===== src/rtl/encoder_pkg.sv =====
// Shared 64b/66b definitions for the 10GBASE-R encode/decode path.
package encoder_pkg;

  // Legal 2-bit sync header values
  localparam logic [1:0] SYNC_DATA = 2'b01;
  localparam logic [1:0] SYNC_CTL  = 2'b10;

  // Receive block-lock controller states
  typedef enum logic {
    TEST_SH   = 1'b0,
    SLIP_WAIT = 1'b1
  } lock_state_t;

  // A header is valid only when its two bits differ in one of the two legal ways
  function automatic logic is_sync_header(input logic [1:0] hdr);
    return (hdr == SYNC_DATA) || (hdr == SYNC_CTL);
  endfunction

endpackage


===== src/rtl/rx_block_lock.sv =====
// Receive block-lock controller: tracks sync headers of valid 66-bit blocks,
// asserts block lock after a clean window and commands single-block gearbox
// slips while searching for (or after losing) alignment.
//
// state     | meaning
// ----------+-----------------------------------------------------------
// TEST_SH   | sampling headers on valid cycles, counting window/invalids
// SLIP_WAIT | slip issued; ignore input while the gearbox realigns
module rx_block_lock
  import encoder_pkg::*;
#(
  parameter int SH_CNT_MAX       = 64,
  parameter int SH_INVALID_MAX   = 16,
  parameter int SLIP_WAIT_CYCLES = 32
) (
  input  logic        i_rxc,
  input  logic        i_reset,
  input  logic        i_init_done,
  input  logic [1:0]  i_rx_header,
  input  logic        i_rx_valid,
  output logic        o_slip,
  output logic        o_block_lock,
  output logic [15:0] o_slip_count
);

  localparam int CNT_W  = $clog2(SH_CNT_MAX + 1);
  localparam int INV_W  = $clog2(SH_INVALID_MAX + 1);
  localparam int WAIT_W = $clog2(SLIP_WAIT_CYCLES + 1);

  localparam logic [CNT_W-1:0]  CNT_MAX  = CNT_W'(SH_CNT_MAX);
  localparam logic [INV_W-1:0]  INV_MAX  = INV_W'(SH_INVALID_MAX);
  localparam logic [WAIT_W-1:0] WAIT_LD  = WAIT_W'(SLIP_WAIT_CYCLES);

  lock_state_t       state, state_n;
  logic [CNT_W-1:0]  sh_cnt, sh_cnt_n;
  logic [INV_W-1:0]  sh_invld_cnt, sh_invld_cnt_n;
  logic [WAIT_W-1:0] wait_cnt, wait_cnt_n;
  logic              slip_n;
  logic              lock_n;
  logic [15:0]       slip_count_n;

  logic              sh_valid;
  logic [CNT_W-1:0]  cnt_inc;
  logic [INV_W-1:0]  invld_inc;
  logic              lose_lock;

  // Per-sample arithmetic shared by all TEST_SH rules
  always_comb begin
    sh_valid  = is_sync_header(i_rx_header);
    cnt_inc   = sh_cnt + 1'b1;
    invld_inc = sh_invld_cnt + INV_W'(!sh_valid);
    // Unlocked: any bad header slips. Locked: only the window's last allowed one.
    lose_lock = !sh_valid && (!o_block_lock || (invld_inc == INV_MAX));
  end

  // Next-state and next-output logic
  always_comb begin
    state_n        = state;
    sh_cnt_n       = sh_cnt;
    sh_invld_cnt_n = sh_invld_cnt;
    wait_cnt_n     = wait_cnt;
    slip_n         = 1'b0;
    lock_n         = o_block_lock;
    slip_count_n   = o_slip_count;

    case (state)
      TEST_SH: begin
        if (i_rx_valid) begin
          if (lose_lock) begin
            lock_n         = 1'b0;
            slip_n         = 1'b1;
            slip_count_n   = (o_slip_count == 16'hFFFF) ? o_slip_count
                                                        : o_slip_count + 16'd1;
            sh_cnt_n       = '0;
            sh_invld_cnt_n = '0;
            wait_cnt_n     = WAIT_LD;
            state_n        = SLIP_WAIT;
          end else if (cnt_inc == CNT_MAX) begin
            // Window complete: a clean window grants lock, a dirty one keeps it as-is
            if (invld_inc == '0) begin
              lock_n = 1'b1;
            end
            sh_cnt_n       = '0;
            sh_invld_cnt_n = '0;
          end else begin
            sh_cnt_n       = cnt_inc;
            sh_invld_cnt_n = invld_inc;
          end
        end
      end

      SLIP_WAIT: begin
        // Down-counter: loaded with the hold-off length, leaves at terminal count
        if (wait_cnt == '0) begin
          state_n        = TEST_SH;
          sh_cnt_n       = '0;
          sh_invld_cnt_n = '0;
        end else begin
          wait_cnt_n = wait_cnt - 1'b1;
        end
      end

      default: begin
        state_n = TEST_SH;
      end
    endcase
  end

  // State and output registers; init_done low clears everything except the slip tally
  always_ff @(posedge i_rxc) begin
    if (i_reset) begin
      state        <= TEST_SH;
      sh_cnt       <= '0;
      sh_invld_cnt <= '0;
      wait_cnt     <= '0;
      o_slip       <= 1'b0;
      o_block_lock <= 1'b0;
      o_slip_count <= 16'd0;
    end else if (!i_init_done) begin
      state        <= TEST_SH;
      sh_cnt       <= '0;
      sh_invld_cnt <= '0;
      wait_cnt     <= '0;
      o_slip       <= 1'b0;
      o_block_lock <= 1'b0;
    end else begin
      state        <= state_n;
      sh_cnt       <= sh_cnt_n;
      sh_invld_cnt <= sh_invld_cnt_n;
      wait_cnt     <= wait_cnt_n;
      o_slip       <= slip_n;
      o_block_lock <= lock_n;
      o_slip_count <= slip_count_n;
    end
  end

endmodule


===== config.mk =====
export PLATFORM = asap7
export DESIGN_NAME = rx_block_lock
export DESIGN_NICKNAME = d
export VERILOG_FILES = /design/src/rtl/encoder_pkg.sv /design/src/rtl/rx_block_lock.sv
export SDC_FILE = /design/constraint.sdc
export NUM_CORES = 1
export LEC_CHECK = 0
export BUFFER_PORTS_ARGS = -buffer_cell BUFx3_ASAP7_75t_R
export CAP_MARGIN = 10
export CORE_ASPECT_RATIO = 0.5
export CORE_MARGIN = 1.2
export CORE_UTILIZATION = 59
export CORNER = BC
export CTS_CLUSTER_SIZE = 12
export DETAILED_ROUTE_END_ITERATION = 10
export GPL_ROUTABILITY_DRIVEN = 0
export PLACE_DENSITY = 0.81
export SLEW_MARGIN = 30
export SYNTH_ARGS = -nofsm -noshare
export SYNTH_HDL_FRONTEND = slang
export SYNTH_SLANG_ARGS = --single-unit

===== constraint.sdc =====
# times in ps, capacitances in fF
create_clock -name i_rxc -period 320 [get_ports i_rxc]
set_clock_uncertainty 10 [all_clocks]
set_input_delay 32 -clock i_rxc [delete_from_list [all_inputs] [get_ports i_rxc]]
set_output_delay 32 -clock i_rxc [all_outputs]
set_load 2 [all_outputs]

Yosys cells after proc, flatten, opt, wreduce, memory -nomap -nowiden
Cells that the tools add are included.
{"block": "classes", "add_sub_neg": 4, "eq_ne": 9, "n_mux": 21, "bitwise": 3, "n_reduce_logical": 15}
{"operator": "$mux W7", "n": 4}
{"operator": "$mux W5", "n": 4}
{"operator": "$mux W6", "n": 3}
{"operator": "$add A16 B1 Y16 const B", "n": 1}
{"operator": "$eq A16 B16 Y1 const B", "n": 1}
{"operator": "$pmux W7 S2", "n": 1}
{"operator": "$pmux W6 S2", "n": 1}
{"operator": "$pmux W5 S2", "n": 1}
{"operator": "$add A7 B1 Y7 const B", "n": 1}
{"operator": "$eq A7 B7 Y1 const B", "n": 1}
{"operator": "$logic_not A6 Y1", "n": 1}
{"operator": "$mux W1", "n": 6}
{"operator": "$ne A2 B2 Y1 const B", "n": 3}
{"operator": "$sub A6 B1 Y6 const B", "n": 1}
{"operator": "$add A5 B1 Y5", "n": 1}
{"operator": "$eq A5 B5 Y1 const B", "n": 1}
{"operator": "$logic_not A5 Y1", "n": 1}
{"operator": "$reduce_and A5 Y1", "n": 1}
{"operator": "$reduce_and A4 Y1", "n": 1}
{"operator": "$reduce_bool A2 Y1", "n": 2}
{"operator": "$not A1 Y1", "n": 3}
{"operator": "$reduce_and A3 Y1", "n": 1}
{"operator": "$reduce_or A3 Y1", "n": 1}
{"operator": "$eq A2 B1 Y1 const B", "n": 1}
{"operator": "other kinds (8)", "n": 10}
{"block": "word_totals", "regBits": 37, "input_bits": 6, "output_inout_bits": 18, "wordCells": 59}

Logic depth before layout (Yosys ltp)
Gate-level depths: netlist of run 1.
{"block": "depth", "depth_word": 10, "depth_mapped": 7, "depth_no_buf": 5}

Least setup slack after synthesis of run 1
OpenSTA, ideal clock, no wires.
{"block": "synth_timing", "kind": "flip-flop to flip-flop", "from": "register sh_invld_cnt[2]", "to": "register sh_cnt[6]", "setup_ps": 10.1, "arrival_time_ps": 208.8, "required_ps": 299.9, "slack_ps": 91.1, "stages_incl_launch_ff": 7, "n_path_buf": 1, "period_less_slack_ps": 228.9, "path_cell_list": "DFFHQNx1 -> OR4x1 -> OA31x2 -> OR3x1 -> BUFx6f -> OA211x2 -> OA211x2"}
{"block": "synth_between", "elab_chain_cells": 7}
{"element": "start, declared", "line": "rx_block_lock.sv:36", "text": "logic [INV_W-1:0] sh_invld_cnt, sh_invld_cnt_n;"}
{"element": "start signal, assigned", "line": "rx_block_lock.sv:129", "text": "sh_invld_cnt <= sh_invld_cnt_n;"}
{"element": "$add A5 B1 Y5", "line": "rx_block_lock.sv:51", "text": "invld_inc = sh_invld_cnt + INV_W'(!sh_valid);"}
{"element": "$eq A5 B5 Y1", "line": "rx_block_lock.sv:53", "text": "lose_lock = !sh_valid && (!o_block_lock || (invld_inc == INV_MAX));"}
{"element": "$logic_or A1 B1 Y1", "line": "rx_block_lock.sv:53"}
{"element": "$logic_and A1 B1 Y1", "line": "rx_block_lock.sv:53"}
{"element": "$mux W7", "line": "rx_block_lock.sv:69", "text": "if (lose_lock) begin"}
{"element": "$mux W7", "line": "rx_block_lock.sv:68", "text": "if (i_rx_valid) begin"}
{"element": "$pmux W7 S2", "line": "rx_block_lock.sv:66", "text": "case (state)"}
{"element": "end signal, assigned", "line": "rx_block_lock.sv:128", "text": "sh_cnt <= sh_cnt_n;"}
{"element": "end, declared", "line": "rx_block_lock.sv:35", "text": "logic [CNT_W-1:0] sh_cnt, sh_cnt_n;"}
No other way between the ends. The select of a mux whose other input is x is not followed.
A chain may end at the register's enable or synchronous reset.

Worst setup path in the final report of run 1
Same ends and word-level chain as after synthesis.

==> impl_metrics.ini, run 1 <==
[timing]
worst_pin_slew_ps = 76.4
slew_viol_final = 0
hold_violations = 0
fin_setup_tns_ps = 0
finalCriticalPeriod_ps = 249
setup_violations = 0
hold_ws_ps = 7.47
grt_setup_unrepaired = no
relSlewSlack = 0.761
fin_crit_sh = 0.778
fmax_mhz = 4020

[synthesis]
synth_area_leaders = DFFHQNx1, AND3x1, NOR2x1
yosysTopAreaCell = DFFHQNx1
yosysWarnings = 1
synth_top_area_share = 0.345
syn_nets = 258
synthTopCellsByCount = DFFHQNx1, INVx1, AND3x1, NOR2x1, AO21x1
ys_seq_area_frac = 0.345
syn_area_sq_um = 31.2
ys.flop_type = DFFHQNx1
syn_avg_cell_area_sq_um = 0.124
ys_types = 29
yosysMostFrequentCell = DFFHQNx1
async_flop_share = 0
synth_seq_cells = 37
syn_inst = 252

[outcome]
run_status = finished clean

[grt]
grt_pass1_vias = 2078
grtUsageTotal = 0.0711
grt_pass1_wl_um = 911
grt_max_degree = 19
grt-ovfl-total = 0

[worst_setup_path]
cp_slowest_stage_delay_ps = 52
crit_chain = OR4x1 > OA31x2 > OR3x1 > OA211x2 > OA211x2
cpMostUsedCell = OA211x2
arrival_ps = 277
worstReg2RegEnd = sh_cnt[6]
critPathLaunchType = flip-flop
reg2reg_depth = 5
path_class = reg2reg
r2r-start = sh_invld_cnt[2]
path_max_fanout = 10
r2r_setup_slack_ps = 71
cp_data_required_time_ps = 349
end_kind = flip-flop
slowest_stage = DFFHQNx1

[cts]
worstSkewPairLatency_ps = 38
cts_made_buffers = 5
cts_setup_buffers = 0
cts_buffer_depth = 2
cts_sinks = 37
cts_root_buffer = BUFx2
htree_levels = 2
clkTransAtPathRegs_ps = 24
cts_tree = done

[floorplan]
io_pins = 24
die_area_sq_um = 95.8
rows = 18
start_util = 0.630
die_h_um = 7.55
die_width_um = 12.7
core_sq_um = 49.6

[power]
leakagePower_nw = 21.5
totalPowerFinal_mw = 0.306
ir_worst_vdd_mv = 3.41
powerDensity_nw_per_um2 = 8950

[cells_and_area]
utilization = 0.689
num-nets-final = 279
fillers = 264
area_delta_synth_final_pct = 9.33
drive_above_1_share = 0.276
diodes = 0

[route]
postRouteAntennaNets = 0
wirelength_um = 535
wl_m4_um = 45
wl_m3_um = 257
post_drt_wl_per_cell_um = 1.74
vias_per_cell = 7.42
drcViolationCount = 0
vias = 2284
first_iter_violations = 58
wl_m2_um = 214
drt_pass1_iterations = 3

[placed_design]
io_buffers = 23
post-dp-hpwl_um = 388

[hold_path]
hold-path-endpoint = state
min_path_cells = 3
hp-class = in2reg
hp-start = i_init_done

[run]
maxCapViolCount = 0
[worst max path at each step]
stage	startpoint	end	slack (ps)
after global placement	i_rx_header[1]	sh_cnt[6]	68
after detailed placement	i_rx_header[1]	sh_cnt[6]	65
final	sh_invld_cnt[2]	sh_cnt[6]	71
after CTS	sh_invld_cnt[2]	sh_cnt[6]	72
after floorplan	sh_invld_cnt[2]	sh_cnt[6]	91
after global routing	sh_invld_cnt[2]	sh_cnt[6]	64
[per-layer routing]
| layer | share of wire | GRT usage |
|---|---|---|
| M3 | 0.48 | 0.140 |
| M4 | 0.084 | 0.0271 |
| M6 | 0 | 0 |
| M5 | 0.032 | 0.0237 |
| M2 | 0.40 | 0.155 |
| M7 | 0 | 0 |
[through the flow]
step           cell area, sq um  worst slack (ps)  cells
2_1_floorplan              31.2              91.1    252
3_3_place_gp               33.5              67.5    301
3_5_place_dp               33.5              65.4    301
4_1_cts                    34.2              71.6    308
5_1_grt                    34.2              63.6    308
6_report                   34.2              71.1    308
[area by class of cell]
type	count	area, sq um	area share
Multi-Input combinational cell	171	18.2	0.531
Inverter	34	1.49	0.0435
Clock buffer	6	0.598	0.0175
Sequential cell	37	10.8	0.316
Tap cell	36	1.05	0.0307
Timing Repair Buffer	24	2.08	0.0610
[sequential cells by signal, summed over array words and instances (netlist names)]
name          flops
o_block_lock      1
o_slip            1
sh_cnt            7
wait_cnt          6
o_slip_count     16
sh_invld_cnt      5
state             1
[report_power, final]
part | switching (mW) | total, mW | internal, mW | leakage (nW)
clock network | 0.0563 | 0.0985 | 0.0423 | 0.446
registers | 0.00205 | 0.177 | 0.175 | 6.10
logic | 0.0189 | 0.0304 | 0.0115 | 15.0
total | 0.0772 | 0.306 | 0.229 | 21.5
[critical path: cells and delay by family (launching register included)]
| family | cells | cell delay (ps) |
|---|---|---|
| and+or+nand+nor | 2 | 80 |
| AOI/OAI and AO/OA | 3 | 105 |
| DFF | 1 | 52 |
[what timing repair did]
item                      in CTS  in global routing
hold buffers                   1                  0
hold endpoints to repair       3                  0
gates resized for setup        0                  0
[layout by cell type (no fill, tap or decap)]
cell      instances
AOI221x1          1
AOI21x1           3
BUFx3            23
AOI211x1          2
AND4x1            8
AO31x2            3
AO32x1            1
AND2x2           14
OA211x2           8
OR3x4             1
OR5x1             1
OAI21x1           4
OA21x2            7
AO21x1           18
AND3x1           19
NOR2x1           19
OA31x2            3
OR3x1            14
XOR2x2            1
OR2x2             4
XNOR2x2           4
NOR3x1            7
DFFHQNx1         37
INVx1            34
AND5x1            8
BUFx12            1
NAND2x1           7
BUFx2             6
OR4x1            14
[cell families (layout without fill, tap and decap cells)]
kind of cell,Yosys count,after routing,share of synthesized area
and+or+nand+nor,116,116,0.361
xor gates and xnor gates,5,5,0.0257
AOI/OAI and AO/OA,50,50,0.194
buffers and inverters,44,64,0.0737
DFF,37,37,0.345
No activity file was read; power rests on OpenSTA's default activity.
==> inputs of run 2 (changes only) <==
==> constraint.sdc (replaced) <==
# times in ps, capacitances in fF
create_clock -name i_rxc -period 248 [get_ports i_rxc]
set_clock_uncertainty 10 [all_clocks]
set_input_delay 24.8 -clock i_rxc [delete_from_list [all_inputs] [get_ports i_rxc]]
set_output_delay 24.8 -clock i_rxc [all_outputs]
set_load 2 [all_outputs]
==> impl_metrics.ini, run 2 (synthesis results as in run 1) <==
[outcome]
run_status = finished clean

[cts]
clkTransAtPathRegs_ps = 24
cts_made_buffers = 5
cts_buffer_depth = 2
htree_levels = 2
cts_tree = done
worstSkewPairLatency_ps = 38
cts_sinks = 37
cts_root_buffer = BUFx2

[cells_and_area]
layout_commonest_cell = DFFHQNx1
fillers = 250
num-nets-final = 290
largest_reg_flops = 16
utilization = 0.708
diodes = 0
final_cell_mix = DFFHQNx1, INVx1, BUFx3
fin_area_sq_um = 35.1
largestRegisters = o_slip_count x16, sh_cnt x7, wait_cnt x6
stdcell_count = 321
drive_above_1_share = 0.309
top_register = o_slip_count
area_delta_synth_final_pct = 12.4

[grt]
grt_pass1_wl_um = 947
grt_max_degree = 19
grt-ovfl-total = 0
grt_pass1_vias = 2229
grtUsageTotal = 0.0731

[worst_setup_path]
path_delay_family = simple AND/OR/NAND/NOR gates
critPathLaunchType = flip-flop
path_max_fanout = 13
cp_slowest_stage_delay_ps = 52
arrival_ps = 247
end_kind = flip-flop
crit_chain = OR4x1 > OA31x2 > NOR3x1 > AND5x1 > AO21x1
cp_data_required_time_ps = 268
slowest_stage = DFFHQNx1
crit_buf_inv = 0
path_class = reg2reg

[floorplan]
start_util = 0.630
io_pins = 24
die_area_sq_um = 95.8
rows = 18
core_sq_um = 49.6
die_h_um = 7.55
die_width_um = 12.7

[route]
post_drt_wl_per_cell_um = 1.73
vias = 2379
drt_pass1_iterations = 3
postRouteAntennaNets = 0
first_iter_violations = 62
vias_per_cell = 7.41
wirelength_um = 556
drcViolationCount = 0

[placed_design]
dpl.cell_count = 312
post-dp-hpwl_um = 414
io_buffers = 23
place_area_sq_um = 34.5
place_ws_ps = 22.7

[timing]
worst_pin_slew_ps = 74.5
hold_violations = 0
grt_setup_unrepaired = no
finalCriticalPeriod_ps = 227
setup_violations = 0
slew_viol_final = 0
fin_crit_sh = 0.914
relSlewSlack = 0.767
fmax_mhz = 4410
hold_ws_ps = 0.814
fin_setup_tns_ps = 0
setup_ws_ps = 21.2

[power]
totalPowerFinal_mw = 0.385
leakagePower_nw = 22.8
ir_worst_vdd_mv = 4.28
powerDensity_nw_per_um2 = 11000

[hold_path]
hp-class = in2reg

[run]
maxCapViolCount = 0
[run 2: changes by cell type in the layout (fill, tap and decap cells not counted)]
| cell | delta |
|---|---|
| BUFx12 | -1 |
| BUFx2 | +3 |
| BUFx3 | +11 |
[run 2: where the power goes]
part,total (mW),internal (mW),switching [mW]
clock,0.114,0.0426,0.0718
combinational,0.0432,0.0172,0.0260
sequential,0.227,0.226,0.00193
total,0.385,0.285,0.0998
[run 2: path summary, 6_finish.rpt]
kind | depth (start not counted) | to | from | slack, ps
setup / recovery | 5 | o_slip_count[2] | sh_invld_cnt[2] | 21
hold / removal | 3 | o_slip_count[14] | i_reset | 0.8
setup reg to reg | 5 | o_slip_count[2] | sh_invld_cnt[2] | 21
hold reg to reg | 1 | o_slip_count[11] | o_slip_count[11] | 33
[run 2: timing repair]
item,in CTS,in global routing
hold buffers,1,0
resized for setup,0,0
endpoints found under the hold margin,3,0
setup endpoints to repair,0,0
setup buffers,0,0
[run 2: cell type report]
cell class | instances | area (sq um) | area share
clock buffers | 8 | 0.583 | 0.0166
flip-flops and latches | 37 | 10.8 | 0.307
multi-input cells | 171 | 18.2 | 0.517
repair buffers | 35 | 3.05 | 0.0868
well taps | 36 | 1.05 | 0.0299
inverters | 34 | 1.49 | 0.0424
[run 2: metal layers]
metal  up-vias  wire (um)  track usage
M1         957          -            -
M2        1233        214        0.164
M3         168        268        0.145
M4          21         56       0.0275
M5           0         16       0.0184
M6           0          0            0
M7           -          0            0
[run 2: worst reg2reg max path, delay by kind of cell, from the launching register on]
family | cells | stage delay (ps)
and+or+nand+nor | 3 | 115
DFF | 1 | 52
AOI/OAI and AO/OA | 2 | 42
==> inputs of run 3 (changes only) <==
--- a/config.mk
+++ b/config.mk
@@ -9,12 +9,12 @@
 export CAP_MARGIN = 10
 export CORE_ASPECT_RATIO = 0.5
 export CORE_MARGIN = 1.2
-export CORE_UTILIZATION = 59
+export CORE_UTILIZATION = 54
 export CORNER = BC
 export CTS_CLUSTER_SIZE = 12
 export DETAILED_ROUTE_END_ITERATION = 10
 export GPL_ROUTABILITY_DRIVEN = 0
-export PLACE_DENSITY = 0.81
+export PLACE_DENSITY = 0.76
 export SLEW_MARGIN = 30
 export SYNTH_ARGS = -nofsm -noshare
 export SYNTH_HDL_FRONTEND = slang
==> impl_metrics.ini, run 3 (synthesis results as in run 1) <==
[cts]
cts_made_buffers = 5
ctsResizeCount = 0
htree_levels = 2
worstSkewPairLatency_ps = 42
cts_tree = done
cts_setup_buffers = 0
cts_buffer_depth = 2
hold_buffers = 4
cts_sinks = 37
clkTransAtPathRegs_ps = 17
cts_root_buffer = BUFx4

[outcome]
run_status = finished clean

[worst_setup_path]
path_class = reg2reg
critPathLaunchType = flip-flop
path_max_fanout = 13
arrival_ps = 245
crit_chain = OR4x1 > OA31x2 > NOR3x1 > AND5x1 > AO21x1
end_kind = flip-flop
path_delay_family = simple AND/OR/NAND/NOR gates
cp_slowest_stage_delay_ps = 48
crit_buf_inv = 0
slowest_stage = DFFHQNx1
cp_data_required_time_ps = 272

[timing]
grt_setup_unrepaired = no
finalCriticalPeriod_ps = 221
relSlewSlack = 0.770
fmax_mhz = 4530
hold_ws_ps = 11.0
setup_violations = 0
slew_viol_final = 0
hold_violations = 0
worst_pin_slew_ps = 73.5
fin_setup_tns_ps = 0
fin_crit_sh = 0.890

[grt]
grt_pass1_vias = 2221
grt-ovfl-total = 0
grt_max_degree = 19
grtUsageTotal = 0.0685
grt_pass1_wl_um = 937

[placed_design]
io_buffers = 23
post-dp-hpwl_um = 417
place_area_sq_um = 34.6

[cells_and_area]
fin_area_sq_um = 35.7
diodes = 0
top_register = o_slip_count
num-nets-final = 294
drive_above_1_share = 0.318
area_delta_synth_final_pct = 14.1
largestRegisters = o_slip_count x16, sh_cnt x7, wait_cnt x6
final_cell_mix = DFFHQNx1, BUFx3, INVx1
largest_reg_flops = 16
layout_commonest_cell = DFFHQNx1

[route]
vias = 2308
postRouteAntennaNets = 0
first_iter_violations = 75
vias_per_cell = 7.06
post_drt_wl_per_cell_um = 1.68
drcViolationCount = 0
wirelength_um = 550
drt_pass1_iterations = 3

[floorplan]
io_pins = 24
die_area_sq_um = 102
die_h_um = 7.78
start_util = 0.570
die_width_um = 13.2
rows = 19
core_sq_um = 54.9

[power]
totalPowerFinal_mw = 0.415
p_int_mw = 0.310
combPwrFrac = 0.106
switching_share = 0.254
switching_power_mw = 0.105
p_seq_frac = 0.550
powerDensity_nw_per_um2 = 11600
ir_worst_vdd_mv = 5.76
pwr-share-clk = 0.344
leakagePower_nw = 23.4

[run]
maxCapViolCount = 0

[hold_path]
hp-class = in2reg
-- run 3: changes by cell type in the layout (fill, tap and decap cells not counted) --
cell and change:
BUFx4 +5, BUFx2 -4, BUFx3 +1, BUFx4f +1, INVx3 +1
-- run 3: layout make-up --
cell class / instances / area, sq um
Multi-Input combinational cell: 171 / 18.2
Clock buffer: 7 / 0.700
Timing Repair Buffer: 39 / 3.35
Clock inverter: 1 / 0.0729
Sequential cell: 37 / 10.8
Tap cell: 38 / 1.11
Inverter: 34 / 1.49
Fill cell: 307 / 19.2
-- run 3: metal layers --
metal,track usage,vias up,wire length [um]
M7,0,-,0
M6,0,0,0
M5,0.0169,0,18
M4,0.0246,22,45
M3,0.144,107,267
M2,0.146,1214,219
M1,-,965,-
-- run 3: worst paths after layout --
check | start | endpoint | slack, ps | cells after the start
setup / recovery | sh_invld_cnt[1] | o_slip_count[8] | 27 | 5
hold reg to reg | o_slip_count[11] | o_slip_count[11] | 33 | 1
hold / removal | i_reset | o_slip_count[11] | 11 | 4
setup reg to reg | sh_invld_cnt[1] | o_slip_count[8] | 27 | 5
-- run 3: worst min-delay path: cells and delay by family --
family | cells | cell delay (ps)
compound gates | 1 | 10
buf+inv | 3 | 38
-- run 3: power groups by stage --
stage          Sequential [mW]  Combinational, mW  Clock, mW
3_3_place_gp             0.237             0.0425          0
2_1_floorplan            0.237             0.0351          0
3_5_place_dp             0.237             0.0427          0
5_1_grt                  0.228             0.0466      0.151
4_1_cts                  0.228             0.0444      0.144
6_report                 0.228             0.0440      0.143
-- run 3: stage by stage --
step / worst slack [ps] / util / std cells
after CTS: 30.4 / 0.650 / 327
final: 27.2 / 0.650 / 327
after global routing: 20.2 / 0.650 / 327
after global placement: 29.0 / 0.631 / 315
after detailed placement: 26.5 / 0.631 / 315
after floorplan: 19.1 / - / 252
